===== src/rtl/arith_result_serializer.sv =====
// Buffers flagged arithmetic results in a small FIFO and streams each one out as
// bytes (data LSB first, then a {7'b0, carry} status byte) over valid/ready.
module arith_result_serializer #(
  parameter int Width = 16,
  parameter int Depth = 4
) (
  input  logic                       CLK,
  input  logic                       RST,
  input  logic [Width-1:0]           Arith_OUT,
  input  logic                       Carry_OUT,
  input  logic                       Arith_Flag,
  output logic [7:0]                 Out_Data,
  output logic                       Out_Valid,
  input  logic                       Out_Ready,
  output logic                       Out_Last,
  output logic                       Full,
  output logic                       Overflow,
  output logic [$clog2(Depth+1)-1:0] Count
);

  localparam int EW = Width + 1;
  localparam int NB = Width / 8 + 1;
  localparam int PW = $clog2(Depth);
  localparam int IW = $clog2(NB);
  localparam int CW = $clog2(Depth + 1);

  typedef enum logic {S_IDLE, S_SEND} state_e;

  state_e         state_q;
  logic [EW-1:0]  mem_q [Depth];
  logic [PW-1:0]  wr_ptr_q, rd_ptr_q;
  logic [CW-1:0]  count_q, count_d;
  logic           full_q, overflow_q;
  logic [EW-1:0]  shift_q;
  logic [IW-1:0]  idx_q;
  logic           valid_q, last_q;
  logic           push, pop, xfer, frame_done;
  logic [EW-1:0]  head;

  // Full is the registered occupancy, so a pop in the same cycle never rescues a push.
  assign push       = Arith_Flag && !full_q;
  assign xfer       = valid_q && Out_Ready;
  assign frame_done = xfer && last_q;
  assign pop        = (count_q != '0) && ((state_q == S_IDLE) || frame_done);
  assign head       = mem_q[rd_ptr_q];

  // NOTE: every variable written in always_comb gets a default first, so no latch is inferred.
  always_comb begin
    count_d = count_q;
    if (push && !pop)      count_d = count_q + CW'(1);
    else if (!push && pop) count_d = count_q - CW'(1);
  end

  // NOTE: FIFO storage carries no reset; pointers and count define which entries are live.
  always_ff @(posedge CLK) begin
    if (!RST && push) mem_q[wr_ptr_q] <= {Carry_OUT, Arith_OUT};
  end

  // NOTE: state is updated with non-blocking assignments so every register samples pre-edge values.
  always_ff @(posedge CLK) begin
    if (RST) begin
      state_q    <= S_IDLE;
      wr_ptr_q   <= '0;
      rd_ptr_q   <= '0;
      count_q    <= '0;
      full_q     <= 1'b0;
      overflow_q <= 1'b0;
      shift_q    <= '0;
      idx_q      <= '0;
      valid_q    <= 1'b0;
      last_q     <= 1'b0;
    end else begin
      if (push)                    wr_ptr_q   <= wr_ptr_q + PW'(1);
      if (pop)                     rd_ptr_q   <= rd_ptr_q + PW'(1);
      if (Arith_Flag && full_q)    overflow_q <= 1'b1;
      count_q <= count_d;
      full_q  <= (count_d == CW'(Depth));

      case (state_q)
        S_IDLE: begin
          if (pop) begin
            state_q <= S_SEND;
            shift_q <= head;
            idx_q   <= '0;
            valid_q <= 1'b1;
            last_q  <= 1'b0;
          end
        end
        S_SEND: begin
          if (xfer) begin
            if (last_q) begin
              if (pop) begin
                // Next frame starts on the very next cycle with no idle bubble.
                shift_q <= head;
                idx_q   <= '0;
                last_q  <= 1'b0;
              end else begin
                state_q <= S_IDLE;
                shift_q <= '0;
                idx_q   <= '0;
                valid_q <= 1'b0;
                last_q  <= 1'b0;
              end
            end else begin
              // After Width/8 shifts only the carry remains, forming the status byte.
              shift_q <= shift_q >> 8;
              idx_q   <= idx_q + IW'(1);
              last_q  <= (idx_q == IW'(NB - 2));
            end
          end
        end
        default: state_q <= S_IDLE;
      endcase
    end
  end

  assign Out_Data  = shift_q[7:0];
  assign Out_Valid = valid_q;
  assign Out_Last  = last_q;
  assign Full      = full_q;
  assign Overflow  = overflow_q;
  assign Count     = count_q;

endmodule


===== config.mk =====
export PLATFORM = asap7
export DESIGN_NAME = arith_result_serializer
export DESIGN_NICKNAME = d
export VERILOG_FILES = /design/src/rtl/arith_result_serializer.sv
export SDC_FILE = /design/constraint.sdc
export NUM_CORES = 1
export LEC_CHECK = 0
export BUFFER_PORTS_ARGS = -buffer_cell BUFx3_ASAP7_75t_R
export CORE_MARGIN = 1.2
export CORE_UTILIZATION = 35
export CORNER = TC
export CTS_BUF_LIST = BUFx16f_ASAP7_75t_R
export DETAILED_ROUTE_END_ITERATION = 10
export GPL_TIMING_DRIVEN = 0
export PLACE_DENSITY = 0.64
export SKIP_LAST_GASP = 1
export SLEW_MARGIN = 20
export SYNTH_ARGS = -nofsm -noshare
export SYNTH_HDL_FRONTEND = slang
export SYNTH_SLANG_ARGS = --single-unit
export TNS_END_PERCENT = 10

===== constraint.sdc =====
# times in ps, capacitances in fF
create_clock -name CLK -period 320 [get_ports CLK]
set_input_delay 16 -clock CLK [delete_from_list [all_inputs] [get_ports CLK]]
set_output_delay 16 -clock CLK [all_outputs]
set_load 2 [all_outputs]

==> Word level (Yosys, flattened, before mapping) <==
Memories as Yosys holds them, arrays and structs flattened. A register that Yosys moved wholly into a read port is not among the register bits.
Index checks and enable logic that the tools add are counted.
{ "word_totals": {"out_inout_bits": 15, "in_bits": 21, "register_bits": 31, "mem_count": 1, "mem_bits_rw": 68} }
{ "mem_list": {"columns": ["memory", "depth", "word_bits", "rd", "rd_clocked_by_memory_dff", "wr", "line_no", "rtl"], "rows": [
  ["mem_q", 4, 17, 1, 1, 1, "30", "logic [EW-1:0] mem_q [Depth];"]
]} }
{ "classes": {"bitwise": 1, "n_eq_ne": 6, "n_addsub": 5, "reduce_logical": 16, "mux": 28} }
{ "ops": {"columns": ["operator", "count"], "rows": [
  ["$mux 17", 4],
  ["$pmux 17 s2", 1],
  ["$mux 1", 12],
  ["$mux 2", 5],
  ["$logic_and 1x1->1", 8],
  ["$add 2x1->2 const B", 3],
  ["$mux 3", 2],
  ["$pmux 1 s2", 3],
  ["$logic_not 1->1", 4],
  ["$ne 2x1->1 const B", 2],
  ["$ne 2x2->1 const B", 2],
  ["$pmux 2 s2", 1],
  ["$reduce_and 4->1", 1],
  ["$add 3x1->3 const B", 1],
  ["$eq 3x3->1 const B", 1],
  ["$reduce_bool 3->1", 1],
  ["$sub 3x1->3 const B", 1],
  ["$eq 2x1->1 const B", 1],
  ["$reduce_and 2->1", 1],
  ["$logic_or 1x1->1", 1],
  ["$not 1->1", 1]
]} }

==> Logic depth before layout (Yosys ltp) <==
Gate-level depths: netlist of run 1.
{ "logic_depth": {"ltp_word": 8, "depth_mapped": 7, "mapped_depth_nobuf": 5} }

==> Worst setup path before layout of run 1 <==
No wires, ideal clock.
{ "synth_timing": {"path_type": "flip-flop to flip-flop", "start": "register full_q (netlist: Full)", "end": "memory mem_q[1][14] in the netlist's numbering", "path_stages_with_launch": 8, "arrival_ps": 241.8, "n_path_buf": 2, "slack_ps": 60.7, "path_cell_list": "DFFHQNx1 > NAND2x2 > OR2x2 > OR3x1 > BUFx3 > BUFx4f > NAND2x1 > OA21x2"} }
{ "synth_between": {"elab_chain_cells": 5} }
{ "synth_lines": {"columns": ["element", "line_no", "rtl"], "rows": [
  ["start, declared", "33", "logic full_q, overflow_q;"],
  ["start signal, assigned", "77", "full_q <= (count_d == CW'(Depth));"],
  ["$logic_not 1->1", "41", "assign push = Arith_Flag && !full_q;"],
  ["$logic_and 1x1->1", "41", null],
  ["$logic_and 1x1->1", "56", "if (!RST && push) mem_q[wr_ptr_q] <= {Carry_OUT, Arith_OUT};"],
  ["$mux 1", "56", null],
  ["$mux 1 (implied by the code)", "56", null],
  ["end, declared", "30", null]
]} }
No other way between the ends.

==> Final worst setup path of run 1 <==
Same ends and word-level chain as after synthesis.

==> results of run 1 <==
[layout make-up]
type	count	area share (%)
Clock inverter	6	1.306
Buffer	44	4.644
Timing Repair Buffer	52	5.334
Inverter	57	3.175
Multi-Input combinational cell	316	41.20
Clock buffer	10	3.991
Sequential cell	101	36.65
Tap cell	102	3.701
[final timing paths]
kind | cells after the start | slack, ps | from | to
hold / removal | 3 | 3 | RST | shift_q[0]$_SDFFE_PP0P_
setup reg to reg | 7 | 39 | Full$_SDFF_PP0_ | mem_q[1][14]$_DFFE_PP_
hold reg to reg | 1 | 59 | shift_q[2]$_SDFFE_PP0P_ | shift_q[2]$_SDFFE_PP0P_
setup / recovery | 7 | 39 | Full$_SDFF_PP0_ | mem_q[1][14]$_DFFE_PP_
[worst max-delay path, delay by kind of cell (launching register included)]
family / cells / cell delay (ps)
AO/OA/AOI/OAI: 1 / 23
flip-flops: 1 / 76
AND/OR/NAND/NOR: 4 / 107
buffers and inverters: 2 / 58
[cell families (layout without fill, tap and decap cells)]
group,after synthesis,in the layout
AOI/OAI and AO/OA,155,155
DFF,101,101
xor gates and xnor gates,6,6
buffers and inverters,101,169
and+or+nand+nor,155,155
[routing by layer]
layer / wire length, um / vias to the layer above / share of wire (%) / track usage [%]
M7: 0 / - / 0 / 0
M6: 0 / 0 / 0 / 0
M5: 40 / 0 / 2.9 / 2.234
M4: 90 / 32 / 6.5 / 1.397
M3: 700 / 187 / 51 / 13.46
M2: 545 / 2497 / 40 / 14.11
M1: - / 1866 / - / -
[state kept, by name, indices dropped and copies added (netlist names), named ones only]
signal     cells
Out_Valid      1
rd_ptr_q       2
idx_q          2
Count          3
mem_q         68
Overflow       1
shift_q       17
state_q        1
Out_Last       1
Full           1
wr_ptr_q       2
[layout by cell type, fill, tap and decap left out, types with 3 or more instances in the layout]
| cell type | n |
|---|---|
| BUFx2 | 44 |
| AND3x1 | 9 |
| AND2x2 | 13 |
| BUFx3 | 49 |
| AOI211x1 | 9 |
| OA21x2 | 24 |
| NOR2x1 | 62 |
| NAND2x1 | 53 |
| AND4x1 | 3 |
| OAI22x1 | 16 |
| XNOR2x2 | 5 |
| OR3x1 | 4 |
| DFFHQNx1 | 101 |
| BUFx16f | 10 |
| OA222x2 | 9 |
| INVx1 | 55 |
| AO21x1 | 55 |
| OA211x2 | 35 |
[stage by stage]
| stage | area, um^2 | util [%] | power (mW) | hold WS, ps | worst slack (ps) |
|---|---|---|---|---|---|
| 6_report | 80.37 | 41.89 | 1.639 | 3.392 | 38.77 |
| 5_1_grt | 80.37 | 41.89 | 1.691 | 3.448 | 28.54 |
| 2_1_floorplan | 68.85 | - | 1.163 | 24.20 | 60.71 |
| 3_5_place_dp | 74.80 | 38.99 | 1.257 | 40.25 | 39.52 |
| 3_3_place_gp | 74.80 | 38.99 | 1.250 | 39.51 | 42.12 |
| 4_1_cts | 80.37 | 41.89 | 1.643 | 2.463 | 40.32 |
[where the power goes]
group	leakage [nW]	switching [mW]	internal (mW)
combinational	40.5	0.262	0.313
sequential	22.9	0.0915	0.584
clock	5.89	0.162	0.227
total	69.3	0.515	1.12
==> summary.txt, run 1 <==
status - completed
Hold Path Class - in -> reg
ys async rst share - 0%
CP Launch Type - register
CTS buffer count - 9
final setup fails - 0
routed vias/inst - 6.660
die height - 16.43 um
share of cells above drive strength 1 - 35.67%
CP endpoint kind - register
Worst-Skew Late Latency - 49 ps
Post-CTS Setup Inserts - 0
CTS resizes - 0
Compound-Gate Fraction of Synth Area - 26.07%
Die X - 16.43 um
CP max stage cell - DFFHQNx1
Max Freq - 3556 MHz
Residual DRC - 0
top_reg_cell synth - DFFHQNx1
gpl congestion - 0.5576
power density cells - 20,390 mW/mm^2
commonest cells in the synthesized netlist - DFFHQNx1, NOR2x1, AO21x1, INVx1, NAND2x1
top cells by area, synth - DFFHQNx1, NOR2x1, AO21x1
hpwl dp - 984 um
Max Cap Viol - 0
register area - 29.45 um^2
Overflow after GRT - 0
largest family of logic cells by synthesized area - compound AO/OA/AOI/OAI gates
drt initial violations - 69
kind of critical path - reg -> reg
max incr delay on CP - 76 ps
Unique masters post-synth - 39
CTS root buf - BUFx16f
RSZ-0062 raised after global routing - false
nets - 602
Max transition margin - 79.70%
FF+latch count, synth - 101
total track usage - 6.440%
first-pass GRT wire length - 2192 um
area of the multi-input gates - 33.11 um^2
leakage power - 69.28 nW
antenna-violating nets left - 0
CTS Hold Buffers Added - 18
post-synthesis sequential area ratio - 42.78%
xor/xnor cell area share of the yosys netlist - 1.398%
Reg clk slew, reported paths - 14 ps
leading cell type by number of instances after synthesis - DFFHQNx1
Simple-Gate Fraction of Synth Area - 20.63%
area share of the largest cell type after synthesis - 42.78%
# fillers - 929
Max rail drop VDD - 4.634 mV
H-tree levels - 3
Clock Sinks - 101
Ys Warns - 1
clock tree buffer depth - 2
Crit Path Max Fanout - 10
Die ar. - 269.8 um^2
critical path required time - 356 ps
CTS tree - done
Adder-Cell Fraction of Synth Area - 0%
worst clock skew - 4.024 ps
Final Hold Viols - 0
diode count - 0
Max Slew Vio Count - 0
Mapped Cells - 518
First-pass DRT Iterations - 4
crit-path cells - NAND2x2, OR2x2, OR3x1, BUFx3, BUFx4f, NAND2x1, OA21x2
Mean Syn Cell Area - 0.1329 um^2
number of global-route vias before repair - 4,463
Area Overhead vs Synth - 16.73%
Placed Cells - 654
initial core utilization - 35.89%
# rows - 51
filler-free cell count of the finished design - 688
setup TNS - 0 ps
post-synthesis cell area - 68.85 um^2
via count - 4,582
IO buf count - 34
core area - 191.8 um^2
Post-Syn Nets - 539
Data arrival, critical path - 317 ps
largest net degree at the start of global routing - 19
Tcrit/Tclk final - 87.89%
Worst Tran Pin Value - 64.95 ps
min cycle time layout - 281.2 ps
leading area contributor after synthesis - DFFHQNx1
io pins - 36
Wirelength per Cell - 2.000 um
final WL - 1376 um
No activity file was read; power rests on OpenSTA's default activity.
==> run 2, diff against run 1 <==
--- a/config.mk
+++ b/config.mk
@@ -6,13 +6,14 @@
 export NUM_CORES = 1
 export LEC_CHECK = 0
 export BUFFER_PORTS_ARGS = -buffer_cell BUFx3_ASAP7_75t_R
+export CORE_ASPECT_RATIO = 0.9
 export CORE_MARGIN = 1.2
 export CORE_UTILIZATION = 35
 export CORNER = TC
 export CTS_BUF_LIST = BUFx16f_ASAP7_75t_R
 export DETAILED_ROUTE_END_ITERATION = 10
 export GPL_TIMING_DRIVEN = 0
-export PLACE_DENSITY = 0.64
+export PLACE_DENSITY_LB_ADDON = 0.12
 export SKIP_LAST_GASP = 1
 export SLEW_MARGIN = 20
 export SYNTH_ARGS = -nofsm -noshare
==> summary.txt, run 2 (synthesis results as in run 1) <==
status - completed
Clock Sinks - 101 (unchanged)
Wirelength per Cell - 2.186 um (+9.3%)
Post-CTS Setup Inserts - 0 (unchanged)
H-tree levels - 3 (unchanged)
hold_sp - RST
critical path required time - 360 ps (+5 ps)
CTS resizes - 0 (unchanged)
kind of critical path - reg -> reg
# rows - 48 (-5.9%)
Residual DRC - 0 (unchanged)
Area Overhead vs Synth - 15.23%
drt initial violations - 113 (+64%)
max reg flops - 68 (unchanged)
post-route core utilization - 41.67% (-0.22 points)
Worst-Skew Late Latency - 50 ps (about the same)
flop2flop setup slack - 29 ps (-9 ps)
clock tree buffer depth - 2 (unchanged)
crit-path cells - INVx1, BUFx2, OA211x2, NOR2x1, OA222x2, AOI211x1
largest register by flop count - mem_q
io pins - 36 (unchanged)
routed vias/inst - 6.742 (+1.2%)
share of cells above drive strength 1 - 35.49% (-0.17 points)
Max transition margin - 77.91% (-1.8 points)
CTS tree - done
nets - 602 (unchanged)
Overflow after GRT - 0 (unchanged)
antenna-violating nets left - 0 (unchanged)
hpwl dp - 1022 um (+3.8%)
Finished Cell Area - 79.33 um^2 (-1.3%)
commonest non-fill, non-tap cell in the layout - DFFHQNx1
setup TNS - 0 ps (unchanged)
Crit Path Max Fanout - 10 (unchanged)
gpl congestion - 0.5415 (-2.9%)
global-route M4 utilization - 2.131% (+0.73 points)
min cycle time layout - 290.6 ps (+9.335 ps)
Worst Tran Pin Value - 70.67 ps (+5.725 ps)
CP Launch Type - register
power density cells - 20,240 mW/mm^2 (-0.76%)
M2 Use GR - 16.43% (+2.3 points)
CP endpoint kind - register
final setup fails - 0 (unchanged)
First-pass DRT Iterations - 3 (-1)
Max rail drop VDD - 6.040 mV (+30%)
Final Hold Viols - 0 (unchanged)
Max Slew Vio Count - 0 (unchanged)
wl on M2 - 674 um (+24%)
M3 GRT Util - 13.11% (-0.35 points)
CP max stage cell - DFFHQNx1
WL M4 - 84 um (-6.7%)
core area - 190.4 um^2 (-0.78%)
Die ar. - 269.9 um^2 (about the same)
number of global-route vias before repair - 4,232 (-5.2%)
first-pass GRT wire length - 2283 um (+4.2%)
largest net degree at the start of global routing - 17 (-2)
max incr delay on CP - 79 ps (+3 ps)
total track usage - 6.821% (+0.38 points)
Max Cap Viol - 0 (unchanged)
final WL - 1491 um (+8.4%)
Die X - 17.18 um (+4.6%)
M3 WL - 701 um (+0.14%)
Max Freq - 3442 MHz (-3.2%)
most frequent cells in the layout - DFFHQNx1, NOR2x1, INVx1
worst clock skew - 3.727 ps (-0.2968 ps)
initial core utilization - 36.17% (+0.28 points)
CTS root buf - BUFx16f
grt peak-use layer - M2
via count - 4,598 (+0.35%)
CTS buffer count - 9 (unchanged)
Hold Path Class - in -> reg
leakage power - 68.52 nW (-1.1%)
RSZ-0062 raised after global routing - false
Reg clk slew, reported paths - 13 ps (about the same)
Data arrival, critical path - 331 ps (+14 ps)
diode count - 0 (unchanged)
Total Power - 1.606 mW (-2.0%)
die height - 15.71 um (-4.4%)
Placed Instance Area - 74.62 um^2 (-0.23%)
Tcrit/Tclk final - 90.80% (+2.9 points)
IO buf count - 34 (unchanged)
==> run 2: cell types whose count changed in the layout (fill, tap and decap cells not counted), sizes merged <==
cell / delta
BUF: -1
INV: +3
CKINVDC: -2
==> run 2: final timing paths <==
path	to	depth (start not counted)
setup / recovery	shift_q[8]$_SDFFE_PP0P_	6
hold / removal	shift_q[0]$_SDFFE_PP0P_	3
setup reg to reg	shift_q[8]$_SDFFE_PP0P_	6
hold reg to reg	shift_q[3]$_SDFFE_PP0P_	1
==> run 2: per-layer routing <==
layer | share of wire, % | vias to the layer above
M1 | - | 1866
M6 | 0 | 0
M2 | 45 | 2540
M5 | 2.1 | 0
M3 | 47 | 161
M7 | 0 | -
M4 | 5.6 | 31
==> run 2: final cells by class <==
class	instances	area, um^2
clock buffers	9	2.887
plain buffers	44	3.732
repair buffers	52	4.287
multi-input cells	316	33.11
flip-flops and latches	101	29.45
inverters	57	2.552
well taps	96	2.799
clock inverters	7	0.5103
fillers	968	111.0
==> run 2: metrics by stage <==
stage                     setup slack [ps]  hold WS [ps]  std cells
after floorplan                      60.71         24.20        518
final                                29.43        0.2126        682
after global routing                 15.93        0.9940        682
after detailed placement             33.90         38.86        648
after CTS                            26.77        0.2726        682
after global placement               32.27         38.80        648
==> run 2: where the power goes <==
| part | total (mW) | switching (mW) | leakage [nW] | internal [mW] |
|---|---|---|---|---|
| clock network | 0.353 | 0.151 | 5.14 | 0.201 |
| registers | 0.674 | 0.0901 | 22.9 | 0.584 |
| logic | 0.579 | 0.265 | 40.5 | 0.313 |
==> run 2: critical path, delay by kind of cell (launching register included) <==
kind | cells | cell delay, ps
AOI/OAI and AO/OA | 3 | 95
buffers and inverters | 2 | 87
DFF | 1 | 79
and+or+nand+nor | 1 | 17
==> run 2: what timing repair did <==
action                     CTS  global route
setup endpoints to repair    0             0
hold endpoints to repair    69             0
hold buffers                18             0
